### src/rtl/seg_message_sequencer.sv
// Message buffer and playback sequencer for a single 7-segment display.
// Stores glyph codes, then plays them back with a fixed dwell and blank gap, one-shot or looping.
module seg_message_sequencer #(
  parameter int unsigned DEPTH        = 8,
  parameter int unsigned CODE_BITS    = 6,
  parameter int unsigned DWELL_CYCLES = 4,
  parameter int unsigned GAP_CYCLES   = 1
) (
  input  logic                     clk_2,
  input  logic                     reset,
  input  logic                     wr_valid,
  input  logic [CODE_BITS-1:0]     wr_code,
  output logic                     wr_ready,
  input  logic                     clear,
  input  logic                     start,
  input  logic                     stop,
  input  logic                     loop_en,
  output logic                     busy,
  output logic                     char_valid,
  output logic [CODE_BITS-1:0]     char_code,
  output logic                     done,
  output logic [$clog2(DEPTH):0]   count
);

  localparam int unsigned IW       = $clog2(DEPTH);
  localparam int unsigned CW       = IW + 1;
  localparam int unsigned TimerMax = (DWELL_CYCLES > GAP_CYCLES) ? DWELL_CYCLES : GAP_CYCLES;
  localparam int unsigned TW       = $clog2(TimerMax + 1);
  localparam logic [TW-1:0] DwellLast = TW'(DWELL_CYCLES - 1);
  localparam logic [TW-1:0] GapLast   = TW'((GAP_CYCLES == 0) ? 0 : GAP_CYCLES - 1);

  typedef enum logic [1:0] {StIdle, StShow, StGap} state_e;

  state_e               r_state;
  logic [IW-1:0]        r_idx;
  logic [TW-1:0]        r_timer;
  logic [CODE_BITS-1:0] r_buf [DEPTH];

  logic          w_idle;
  logic          w_clear;
  logic          w_wr_fire;
  logic [CW-1:0] w_count_nxt;
  logic          w_start;
  logic          w_adv;
  logic          w_has_next;
  logic          w_adv_play;
  logic [IW-1:0] w_adv_idx;

  assign w_idle      = (r_state == StIdle);
  assign w_clear     = clear && w_idle;
  // wr_ready is only ever high in IDLE, and clear wins over a same-cycle write
  assign w_wr_fire   = wr_valid && wr_ready && !w_clear;
  assign w_count_nxt = w_clear ? '0 : (w_wr_fire ? count + CW'(1) : count);
  assign w_start     = w_idle && start && !w_clear && (count != '0);

  // End of one entry's slot: after the gap, or after the dwell when there is no gap
  assign w_adv = ((r_state == StShow) && (r_timer == DwellLast) && (GAP_CYCLES == 0)) ||
                 ((r_state == StGap) && (r_timer == GapLast));
  assign w_has_next = (CW'(r_idx) + CW'(1)) < count;
  assign w_adv_play = w_has_next || loop_en;
  assign w_adv_idx  = w_has_next ? r_idx + IW'(1) : '0;

  always_ff @(posedge clk_2) begin
    if (w_wr_fire) begin
      r_buf[count[IW-1:0]] <= wr_code;
    end
  end

  always_ff @(posedge clk_2) begin
    if (reset) begin
      r_state    <= StIdle;
      r_idx      <= '0;
      r_timer    <= '0;
      count      <= '0;
      busy       <= 1'b0;
      char_valid <= 1'b0;
      char_code  <= '0;
      done       <= 1'b0;
      wr_ready   <= 1'b1;
    end else begin
      done  <= 1'b0;
      count <= w_count_nxt;
      if (stop) begin
        r_state    <= StIdle;
        busy       <= 1'b0;
        char_valid <= 1'b0;
        char_code  <= '0;
        wr_ready   <= (w_count_nxt < CW'(DEPTH));
      end else if (w_adv) begin
        r_timer <= '0;
        if (w_adv_play) begin
          r_state    <= StShow;
          r_idx      <= w_adv_idx;
          char_valid <= 1'b1;
          char_code  <= r_buf[w_adv_idx];
        end else begin
          r_state    <= StIdle;
          busy       <= 1'b0;
          char_valid <= 1'b0;
          char_code  <= '0;
          done       <= 1'b1;
          wr_ready   <= (count < CW'(DEPTH));
        end
      end else begin
        unique case (r_state)
          StIdle: begin
            if (w_start) begin
              r_state    <= StShow;
              r_idx      <= '0;
              r_timer    <= '0;
              busy       <= 1'b1;
              char_valid <= 1'b1;
              char_code  <= r_buf[0];
              wr_ready   <= 1'b0;
            end else begin
              wr_ready <= (w_count_nxt < CW'(DEPTH));
            end
          end
          StShow: begin
            if (r_timer == DwellLast) begin
              r_state    <= StGap;
              r_timer    <= '0;
              char_valid <= 1'b0;
              char_code  <= '0;
            end else begin
              r_timer <= r_timer + TW'(1);
            end
          end
          StGap: begin
            r_timer <= r_timer + TW'(1);
          end
          default: begin
            r_state <= StIdle;
          end
        endcase
      end
    end
  end

endmodule

### config.mk
export PLATFORM = asap7
export DESIGN_NAME = seg_message_sequencer
export DESIGN_NICKNAME = d
export VERILOG_FILES = /design/src/rtl/seg_message_sequencer.sv
export SDC_FILE = /design/constraint.sdc
export NUM_CORES = 1
export LEC_CHECK = 0
export BUFFER_PORTS_ARGS = -buffer_cell BUFx2_ASAP7_75t_R
export CAP_MARGIN = 20
export CORE_MARGIN = 2
export CORE_UTILIZATION = 55
export CORNER = BC
export DETAILED_ROUTE_END_ITERATION = 10
export PLACE_DENSITY = 0.79
export SLEW_MARGIN = 20
export SYNTH_ARGS = -nofsm -noshare
export SYNTH_HDL_FRONTEND = slang
export SYNTH_SLANG_ARGS = --single-unit
export TNS_END_PERCENT = 10
### constraint.sdc
# times in ps, capacitances in fF
create_clock -name clk_2 -period 280 [get_ports clk_2]
set_input_delay 56 -clock clk_2 [delete_from_list [all_inputs] [get_ports clk_2]]
set_output_delay 56 -clock clk_2 [all_outputs]
set_load 5 [all_outputs]
=== After elaboration in Yosys (flattened, before gate mapping) ===
Memory sizes are Yosys's and may differ from the RTL's.
Index checks and enable logic that the tools add are counted.

* Add/subtract/negate cells: 4
* $lt $le $gt $ge: 3
* Equal/unequal tests: 9
* Mux-type cells: 36
* Bitwise logic cells: 2
* Reduce and logical (&&, ||, !) cells: 25

{| class="wikitable"
|+ Operators with widths
! operator !! count
|-
| $mux 6 || 4
|-
| $mux 3 || 7
|-
| $mux 1 || 16
|-
| $pmux 6 s2 || 1
|-
| $reduce_and 3->1 || 4
|-
| $pmux 3 s3 || 1
|-
| $lt 4x4->1 const B || 2
|-
| $mux 4 || 2
|-
| $reduce_bool 4->1 || 2
|-
| $logic_and 1x1->1 || 7
|-
| $add 3x1->3 const B || 2
|-
| $mux 2 || 3
|-
| $pmux 2 s3 || 1
|-
| $reduce_bool 3->1 || 2
|-
| $add 3x1->4 const B || 1
|-
| $add 4x1->4 const B || 1
|-
| $lt 4x4->1 || 1
|-
| $ne 2x2->1 const B || 2
|-
| $reduce_and 4->1 || 1
|-
| $reduce_bool 2->1 || 2
|-
| $eq 3x2->1 const B || 1
|-
| $logic_not 3->1 || 1
|-
| $ne 3x1->1 const B || 1
|-
| $ne 3x2->1 const B || 1
|-
| other kinds (12) || 13
|}

* Register bits: 22
* Bits in writable memories: 48
* Input bits: 13
* Output and inout port bits: 14
* Word-level logic and storage cells: 89
* Memories: 1

{| class="wikitable"
|+ Memory list
! memory !! words !! bits a word !! rd ports !! clocked after memory_dff !! write ports !! line !! RTL
|-
| r_buf || 8 || 6 || 2 || 0 || 1 || 37 || <nowiki>logic [CODE_BITS-1:0] r_buf [DEPTH];</nowiki>
|}

=== Depth between registers and ports, before layout ===
Gate-level depths: netlist of the first run.

* Word-level depth: 11
* Mapped depth: 10
* Depth with buffers taken out: 8

=== Worst setup path after synthesis of the first run ===
OpenSTA, ideal clock, no wires.

* Path type: register -> register
* Start point: register count[3]
* End point: register char_code[4]
* Library setup time: 15.0 ps
* Arrival: 218.3 ps
* Required time: 265.0 ps
* Setup slack: 46.7 ps
* Stages on the path, launching flop included: 11
* Path buffers: 2
* Period minus slack after synthesis: 233.3 ps
* Cell sequence: DFFHQNx1 BUFx4f AND4x1 OR5x1 BUFx3 NAND3x1 AND2x4 OA21x2 OA21x2 AO32x1 AO21x2

* Longest elaborated chain between the ends: 5
* Elaborated cells between the ends (all ways): 10
* Those cells by class: order compare: 1; eq/ne: 1; mux: 3; reduce/logical: 4; memory: 1

{| class="wikitable"
|+ RTL lines
! item !! line !! RTL
|-
| start: declaration || 22 || <nowiki>output logic [$clog2(DEPTH):0] count</nowiki>
|-
| start signal: assignment || 82 || <nowiki>count <= w_count_nxt;</nowiki>
|-
| $lt 4x4->1 || 59 || <nowiki>assign w_has_next = (CW'(r_idx) + CW'(1)) < count;</nowiki>
|-
| $mux 3 || 61 || <nowiki>assign w_adv_idx = w_has_next ? r_idx + IW'(1) : '0;</nowiki>
|-
| $mem_v2 8x6 || -- ||
|-
| $mux 6 || 91 || <nowiki>if (w_adv_play) begin</nowiki>
|-
| $mux 6 || 89 || <nowiki>end else if (w_adv) begin</nowiki>
|-
| end signal: assignment || 95 || <nowiki>char_code <= r_buf[w_adv_idx];</nowiki>
|-
| end signal: assignment || 113 || <nowiki>char_code <= r_buf[0];</nowiki>
|-
| end: declaration || 20 || <nowiki>output logic [CODE_BITS-1:0] char_code,</nowiki>
|}

Parallel ways exist; a longest one is shown, timed or not.
A chain may end at the register's enable or synchronous reset.

=== Final worst setup path of the first run ===
* Start point: register r_idx[1]
* End point: register r_idx[0]

* Longest elaborated chain between the ends: 5
* Elaborated cells between the ends (all ways): 8
* Those cells by class: add/sub: 1; order compare: 1; eq/ne: 1; mux: 3; reduce/logical: 2

{| class="wikitable"
|+ RTL lines
! item !! line !! RTL
|-
| start: declaration || 35 || <nowiki>logic [IW-1:0] r_idx;</nowiki>
|-
| start signal: assignment || 93 || <nowiki>r_idx <= w_adv_idx;</nowiki>
|-
| $add 3x1->4 * || 59 ||
|-
| $lt 4x4->1 * || 59 ||
|-
| $logic_or 1x1->1 or $mux 3 (tied branches) || 60, 61 ||
|-
| $ne 2x1->1 (no source line) or $mux 3 (tied branches) || -- ||
|-
| $reduce_and 4->1 (no source line) or $mux 3 (tied branches) || -- ||
|}

Every way passes the cells marked *; elsewhere a longest branch is shown, timed or not. The select of a mux whose other input is x is not followed.

==> results of run 1 <==
==> worst min path at each step <==
stage,from,to,slack [ps],depth (start not counted)
2_1_floorplan,busy,busy,39,1
3_3_place_gp,busy,busy,42,1
3_5_place_dp,busy,busy,42,1
4_1_cts,reset,r_idx[0],19,2
5_1_grt,reset,r_idx[0],19,2
6_report,reset,r_idx[0],21,2
==> flip-flops by register name (all words and copies together) (netlist names) <==
signal,flops
char_valid,1
r_buf,48
count,4
char_code,6
busy,1
wr_ready,1
r_timer,3
r_state,2
r_idx,3
done,1
==> synth_stat cells (all sizes together) <==
| cell | instances | area, um2 |
|---|---|---|
| OR5 | 2 | 0.233 |
| AO32 | 2 | 0.233 |
| AND3 | 20 | 1.75 |
| MAJ | 1 | 0.131 |
| DFFHQN | 70 | 20.4 |
| INV | 30 | 1.37 |
| AOI221 | 1 | 0.204 |
| OA21 | 30 | 3.06 |
| OA222 | 1 | 0.175 |
| OR4 | 2 | 0.204 |
| BUF | 26 | 2.14 |
| AOI21 | 6 | 0.700 |
| NOR2 | 40 | 3.56 |
| AND2 | 12 | 1.11 |
| AND5 | 1 | 0.117 |
| OA211 | 3 | 0.350 |
| NAND2 | 48 | 4.26 |
| AO221 | 8 | 1.17 |
| AO21 | 60 | 5.26 |
| AOI211 | 6 | 1.05 |
| OAI21 | 9 | 1.05 |
| OR2 | 6 | 0.525 |
| AO22 | 4 | 0.539 |
| NOR3 | 1 | 0.160 |
| AOI22 | 3 | 0.437 |
| OAI22 | 2 | 0.292 |
| NAND3 | 2 | 0.321 |
| OR3 | 12 | 1.05 |
| XOR2 | 1 | 0.160 |
| XNOR2 | 3 | 0.510 |
| AND4 | 5 | 0.510 |
==> report_power, final <==
| part | total (mW) | internal, mW | switching (mW) |
|---|---|---|---|
| clock network | 0.241 | 0.0872 | 0.154 |
| logic | 0.0967 | 0.0556 | 0.0411 |
| registers | 0.443 | 0.415 | 0.0271 |
==> logic make-up after synthesis <==
| group | Yosys count |
|---|---|
| AND/OR/NAND/NOR | 151 |
| AO/OA/AOI/OAI | 135 |
| flip-flops | 70 |
| buffers and inverters | 56 |
| XOR/XNOR | 4 |
| adder cells (fa/ha/maj) | 1 |
==> routing by layer <==
metal,routed length [um],global-route usage,vias up
M7,0,0,-
M6,0,0,0
M5,26,0.0194,2
M4,76,0.0153,25
M3,455,0.117,170
M2,431,0.156,1988
M1,-,-,1470
==> layout make-up <==
class                           count  share of cell area
Tap cell                           70              0.0358
Multi-Input combinational cell    291               0.511
Clock buffer                       11              0.0169
Clock inverter                      5             0.00895
Timing Repair Buffer               34              0.0455
Inverter                           30              0.0240
Sequential cell                    70               0.358
==> results.yml, run 1 <==
outcome:
  status: "complete, no violations"
setup_path:
  startpoint: "r_idx[1]"
  slowest_stage: "DFFHQNx1"
  start_kind: "flop"
  reg2reg_from: "r_idx[1]"
  crit_family: "compound AO/OA/AOI/OAI gates"
  path_buf_inv: 0
  rr_worst_depth: 8
  r2r_slack_ps: 12
  worstPathRequired_ps: 329
  reg2reg_to: "r_idx[0]"
  cp-end-kind: "flop"
  slowest_delay_ps: 61
  crit_chain: "AND2x2, AO21x1, AO22x2, OAI21x1, AOI211x1, AOI211x1, OA21x2, NOR2x1"
  path_class: "flop to flop"
  path_max_fanout: 11
  path_depth: 8
  crit_top_cell: "AOI211x1"
  crit_end: "r_idx[0]"
  arrival_ps: 317
sta:
  setup_viol: 0
  rsz0062_at_grt: "no"
  period_share: 0.959
  maxSlewViolCount: 0
  fin_worst_skew_ps: 4.70
  fin_crit_ps: 268
  hold_violations: 0
  setup_ws_ps: 11.6
  worst_pin_slew_ps: 86.6
  hold_ws_ps: 20.7
  timing.fmax_ghz: 3.73
  max_slew_margin: 0.729
  final.setup.tns_ps: 0
power_and_ir_drop:
  pwr_density_cell_nw_per_um2: 13700
  p_total_mw: 0.780
  total_leakage_power_nw: 35.8
  peakVddDrop_mv: 3.48
finish:
  ff_latch_area_um2: 20.4
  area_growth_syn_to_layout_pct: 7.48
  antenna_cells: 0
  nets: 449
  drive_gt1_frac: 0.254
  multi_input_area_um2: 29.1
  fill_cells: 512
  layout_common_cells: "70 x DFFHQNx1, 59 x AO21x1, 47 x NAND2x1, 39 x NOR2x1, 36 x BUFx2"
  finish.utilization: 0.621
  final_area_um2: 57.0
  fin_cells: 511
  layout_commonest_cell: "DFFHQNx1"
clocking:
  clock_sinks: 70
  tritoncts: "built"
  cts_buffers: 9
  htreeDepth: 3
  root_buffer: "BUFx2"
  cts_buffer_depth: 2
  hold_buffers: 0
  clkLatencyLatePin_ps: 48
  cts_resized: 0
  clkTransAtPathRegs_ps: 29
  post-cts-setup-buffer-count: 0
synthesis:
  syn-cell-area_um2: 53.0
  synth_comb_area_leader: "compound AO/OA/AOI/OAI gates"
  synth_warnings: 1
  synth-simple-area-share: 0.260
  seq_area_frac_synth: 0.385
  synthCells: 417
  synth_compound_area_frac: 0.274
  avgSynthCellArea_um2: 0.127
  synth_fp_nets: 430
  ys_seq_elements: 70
  yosysUniqueCellTypes: 42
  synth_xor_area_frac: 0.0126
  synth_fa_ha_area_frac: 0.00247
job:
  max_cap_viol_count: 0
drt:
  drc: 0
  antenna_left: 0
  vias: 3655
  first_pass_iters: 2
  routed_wl_um: 990
  viasPerCell: 7.15
  wire_per_inst_um: 1.94
  drt_iter0_drc: 93
floorplanning:
  die_w_um: 13.8
  start_util: 0.577
  die-area_um2: 191
  core_um2: 91.9
  die_h_um: 13.8
  pin_count: 27
  rows: 35
global_routing:
  grt_pass1_vias: 3289
  grt_max_degree: 14
  track_usage: 0.0632
  grt_overflow: 0
  grt_pass1_wl_mm: 1.62
placement:
  place_ws_ps: 7.86
  placed_area_um2: 55.5
  gp_congestion: 0.580
  io_buffers: 26
  dpl.hpwl_um: 748
  place_inst: 495
min_path:
  hp-class: "input port to flop"
Note: power is estimated with default switching activity, not from simulation.
==> run 2: changes to the inputs <==
RECOVER_POWER = 25   (was default)
==> results.yml, run 2 (synthesis gave the netlist of run 1 again) <==
outcome:
  status: "complete, no violations"
drt:
  routed_wl_um: 988
  wire_per_inst_um: 1.93
  m3_length_um: 453
  wl_m2_um: 427
  viasPerCell: 7.20
  wl_m4_um: 80
  vias: 3678
  drc: 0
  first_pass_iters: 4
  drt_iter0_drc: 104
  antenna_left: 0
floorplanning:
  die_w_um: 13.8
  rows: 35
  start_util: 0.577
  core_um2: 91.9
  die_h_um: 13.8
  die-area_um2: 191
  pin_count: 27
placement:
  place_ws_ps: 7.86
  placed_area_um2: 55.5
  gp_congestion: 0.580
  place_inst: 495
  io_buffers: 26
  dpl.hpwl_um: 748
setup_path:
  path_class: "flop to flop"
  arrival_ps: 317
  crit_top_cell: "AOI211x1"
  cp-end-kind: "flop"
  crit_chain: "AND2x2, AO21x1, AO22x2, OAI21x1, AOI211x1, AOI211x1, OA21x2, NOR2x1"
  slowest_delay_ps: 60
  start_kind: "flop"
  slowest_stage: "DFFHQNx1"
  worstPathRequired_ps: 329
  path_max_fanout: 11
finish:
  layout_commonest_cell: "DFFHQNx1"
  finish.utilization: 0.620
  area_growth_syn_to_layout_pct: 7.42
  nets: 449
  drive_gt1_frac: 0.254
  layout_common_cells: "70 x DFFHQNx1, 59 x AO21x1, 47 x NAND2x1, 39 x NOR2x1, 38 x BUFx2"
  largest_reg_flops: 48
  fin_cells: 511
  final_area_um2: 57.0
  antenna_cells: 0
clocking:
  clkTransAtPathRegs_ps: 28
  cts_buffer_depth: 2
  clkLatencyLatePin_ps: 48
  root_buffer: "BUFx2"
  htreeDepth: 3
  post-cts-setup-buffer-count: 0
  hold_buffers: 0
  cts_resized: 0
  clock_sinks: 70
  tritoncts: "built"
  cts_buffers: 9
sta:
  worst_pin_slew_ps: 87.0
  hold_violations: 0
  rsz0062_at_grt: "no"
  period_share: 0.959
  timing.fmax_ghz: 3.72
  max_slew_margin: 0.728
  final.setup.tns_ps: 0
  setup_viol: 0
  setup_ws_ps: 11.5
  fin_worst_skew_ps: 4.50
  hold_ws_ps: 20.8
  fin_crit_ps: 269
  maxSlewViolCount: 0
power_and_ir_drop:
  pwr_density_cell_nw_per_um2: 13700
  clockPowerShare: 0.308
  peakVddDrop_mv: 3.47
  p_total_mw: 0.779
  p_comb_frac: 0.124
  p_int_mw: 0.558
  netSwitchingFraction: 0.284
  p_switching_mw: 0.221
  seqPwrFrac: 0.568
  total_leakage_power_nw: 35.7
min_path:
  hp-class: "input port to flop"
global_routing:
  grt_pass1_wl_mm: 1.62
  grt_overflow: 0
  grt_pass1_vias: 3289
  grt_max_degree: 14
  track_usage: 0.0632
job:
  max_cap_viol_count: 0
-- run 2: cell types whose count changed in the layout (fill, tap and decap cells not counted) --
cell and delta:
BUFx3 -2, BUFx2 +2
-- run 2: worst paths after layout --
| path | start | cells past startpoint | slack [ps] | end |
|---|---|---|---|---|
| max | r_idx[1] | 8 | 11 | r_idx[0] |
| min | reset | 2 | 21 | r_idx[0] |
| max reg2reg | r_idx[1] | 8 | 11 | r_idx[0] |
| min reg2reg | busy | 1 | 43 | busy |
-- run 2: cell type report --
class,instances,area [um2]
fillers,511,34.9
multi-input cells,291,29.1
flip-flops and latches,70,20.4
repair buffers,34,2.57
well taps,70,2.04
inverters,30,1.37
clock buffers,11,0.962
clock inverters,5,0.510
-- run 2: power by group through the flow --
stage | Clock, mW | Sequential (mW) | Combinational [mW]
2_1_floorplan | 0 | 0.453 | 0.0831
3_3_place_gp | 0 | 0.457 | 0.0952
3_5_place_dp | 0 | 0.457 | 0.0963
4_1_cts | 0.242 | 0.442 | 0.0966
5_1_grt | 0.253 | 0.444 | 0.102
6_report | 0.240 | 0.443 | 0.0966
-- run 2: per-layer routing --
| metal | vias to the layer above | track usage | part of all wire |
|---|---|---|---|
| M1 | 1470 | - | - |
| M2 | 1988 | 0.156 | 0.43 |
| M3 | 190 | 0.117 | 0.46 |
| M4 | 28 | 0.0153 | 0.081 |
| M5 | 2 | 0.0194 | 0.026 |
| M6 | 0 | 0 | 0 |
| M7 | - | 0 | 0 |
-- run 2: worst max-delay path: cells and delay by family, from the launching register on --
| family | cells | cell delay [ps] |
|---|---|---|
| DFF | 1 | 60 |
| AOI/OAI and AO/OA | 6 | 178 |
| and+or+nand+nor | 2 | 31 |
==> run 3: changes to the inputs <==
==> constraint.sdc (replaced) <==
# times in ps, capacitances in fF
create_clock -name clk_2 -period 280 [get_ports clk_2]
set_input_delay 70 -clock clk_2 [delete_from_list [all_inputs] [get_ports clk_2]]
set_output_delay 70 -clock clk_2 [all_outputs]
set_load 5 [all_outputs]
==> results.yml, run 3 (synthesis gave the netlist of run 1 again) <==
setup_path:
  worstPathRequired_ps: 327
  reg2reg_from: "r_idx[1]"
  path_depth: 8
  rr_worst_depth: 8
  crit_top_cell: "AOI211x1"
  path_buf_inv: 0
  crit_chain: "AND2x2, AO21x1, AO22x2, OAI21x1, AOI211x1, AOI211x1, OA21x2, NOR2x1"
  path_class: "flop to flop"
  path_max_fanout: 11
  reg2reg_to: "r_idx[0]"
  slowest_stage: "DFFHQNx1"
  r2r_slack_ps: 11
  start_kind: "flop"
  cp-end-kind: "flop"
  arrival_ps: 316
  slowest_delay_ps: 60
  crit_family: "compound AO/OA/AOI/OAI gates"
sta:
  fin_crit_ps: 269
  setup_viol: 0
  period_share: 0.959
  hold_violations: 0
  rsz0062_at_grt: "no"
  timing.fmax_ghz: 3.72
  hold_ws_ps: 35.0
  final.setup.tns_ps: 0
  max_slew_margin: 0.718
  maxSlewViolCount: 0
  worst_pin_slew_ps: 90.3
  setup_ws_ps: 11.4
  fin_worst_skew_ps: 5.39
min_path:
  min_delay_path_depth: 2
  min_from: "reset"
  hold_end: "r_idx[0]"
  hp-class: "input port to flop"
power_and_ir_drop:
  total_leakage_power_nw: 36.6
  seqPwrFrac: 0.507
  p_switching_mw: 0.221
  p_int_mw: 0.651
  p_total_mw: 0.872
  pwr_density_cell_nw_per_um2: 15100
  clockPowerShare: 0.383
  netSwitchingFraction: 0.253
  peakVddDrop_mv: 5.04
  p_comb_frac: 0.111
finish:
  largest_reg_flops: 48
  fill_cells: 485
  layout_commonest_cell: "DFFHQNx1"
  layout_common_cells: "70 x DFFHQNx1, 59 x AO21x1, 47 x NAND2x1, 39 x NOR2x1, 36 x BUFx2"
  ff_latch_area_um2: 20.4
  drive_gt1_frac: 0.256
  antenna_cells: 0
  multi_input_area_um2: 29.1
  nets: 450
  fin_cells: 512
  final_area_um2: 57.8
  area_growth_syn_to_layout_pct: 8.99
  finish.utilization: 0.629
placement:
  io_buffers: 26
  placed_area_um2: 55.6
  place_inst: 496
  gp_congestion: 0.585
  dpl.hpwl_um: 743
  place_ws_ps: 11.2
drt:
  vias: 3722
  first_pass_iters: 3
  antenna_left: 0
  viasPerCell: 7.27
  routed_wl_um: 993
  drt_iter0_drc: 83
  wire_per_inst_um: 1.94
  drc: 0
floorplanning:
  pin_count: 27
  die-area_um2: 191
  die_h_um: 13.8
  rows: 35
  die_w_um: 13.8
  start_util: 0.577
  core_um2: 91.9
job:
  max_cap_viol_count: 0
clocking:
  post-cts-setup-buffer-count: 0
  hold_buffers: 0
  tritoncts: "built"
  cts_resized: 0
  cts_buffers: 9
  clkLatencyLatePin_ps: 49
  clock_sinks: 70
  root_buffer: "BUFx2"
  htreeDepth: 3
  cts_buffer_depth: 2
  clkTransAtPathRegs_ps: 30
global_routing:
  grt_max_degree: 14
  track_usage: 0.0634
  grt_pass1_vias: 3364
  grt_overflow: 0
  grt_pass1_wl_mm: 1.62
outcome:
  status: "complete, no violations"
## run 3: changes by cell type in the layout (fill, tap and decap cells not counted)
cell    before  now
BUFx24       0    2
INVx6        2    1
BUFx4f       0    1
BUFx3        6    8
BUFx2       38   36
INVx3        2    1
## run 3: worst max path at each step
stage	endpoint	startpoint	slack, ps
2_1_floorplan	char_code[4]	start	37
3_3_place_gp	r_idx[0]	r_idx[1]	17
3_5_place_dp	r_idx[0]	r_idx[1]	11
4_1_cts	r_idx[0]	r_idx[1]	14
6_report	r_idx[0]	r_idx[1]	11
5_1_grt	r_idx[0]	r_idx[1]	3
## run 3: per-layer routing
| metal | global-route usage | part of all wire | up-vias | wire [um] |
|---|---|---|---|---|
| M7 | 0 | 0 | - | 0 |
| M6 | 0 | 0 | 0 | 0 |
| M5 | 0.0192 | 0.025 | 0 | 25 |
| M4 | 0.0188 | 0.087 | 30 | 86 |
| M3 | 0.117 | 0.46 | 199 | 456 |
| M2 | 0.155 | 0.43 | 2021 | 425 |
| M1 | - | - | 1472 | - |
## run 3: area by class of cell
| class | instances | area share |
|---|---|---|
| multi-input combinational | 291 | 0.504 |
| sequential | 70 | 0.353 |
| clock inverter | 3 | 0.00555 |
| timing repair buffer | 35 | 0.0462 |
| clock buffer | 13 | 0.0325 |
| tap | 70 | 0.0353 |
| inverter | 30 | 0.0237 |
## run 3: power groups by stage
stage               registers, mW  logic, mW  clock network (mW)
floorplan                   0.453     0.0831                   0
global placement            0.456     0.0951                   0
detailed placement          0.456     0.0959                   0
CTS                         0.442     0.0965               0.334
global route                0.444      0.101               0.345
finish                      0.442     0.0964               0.334
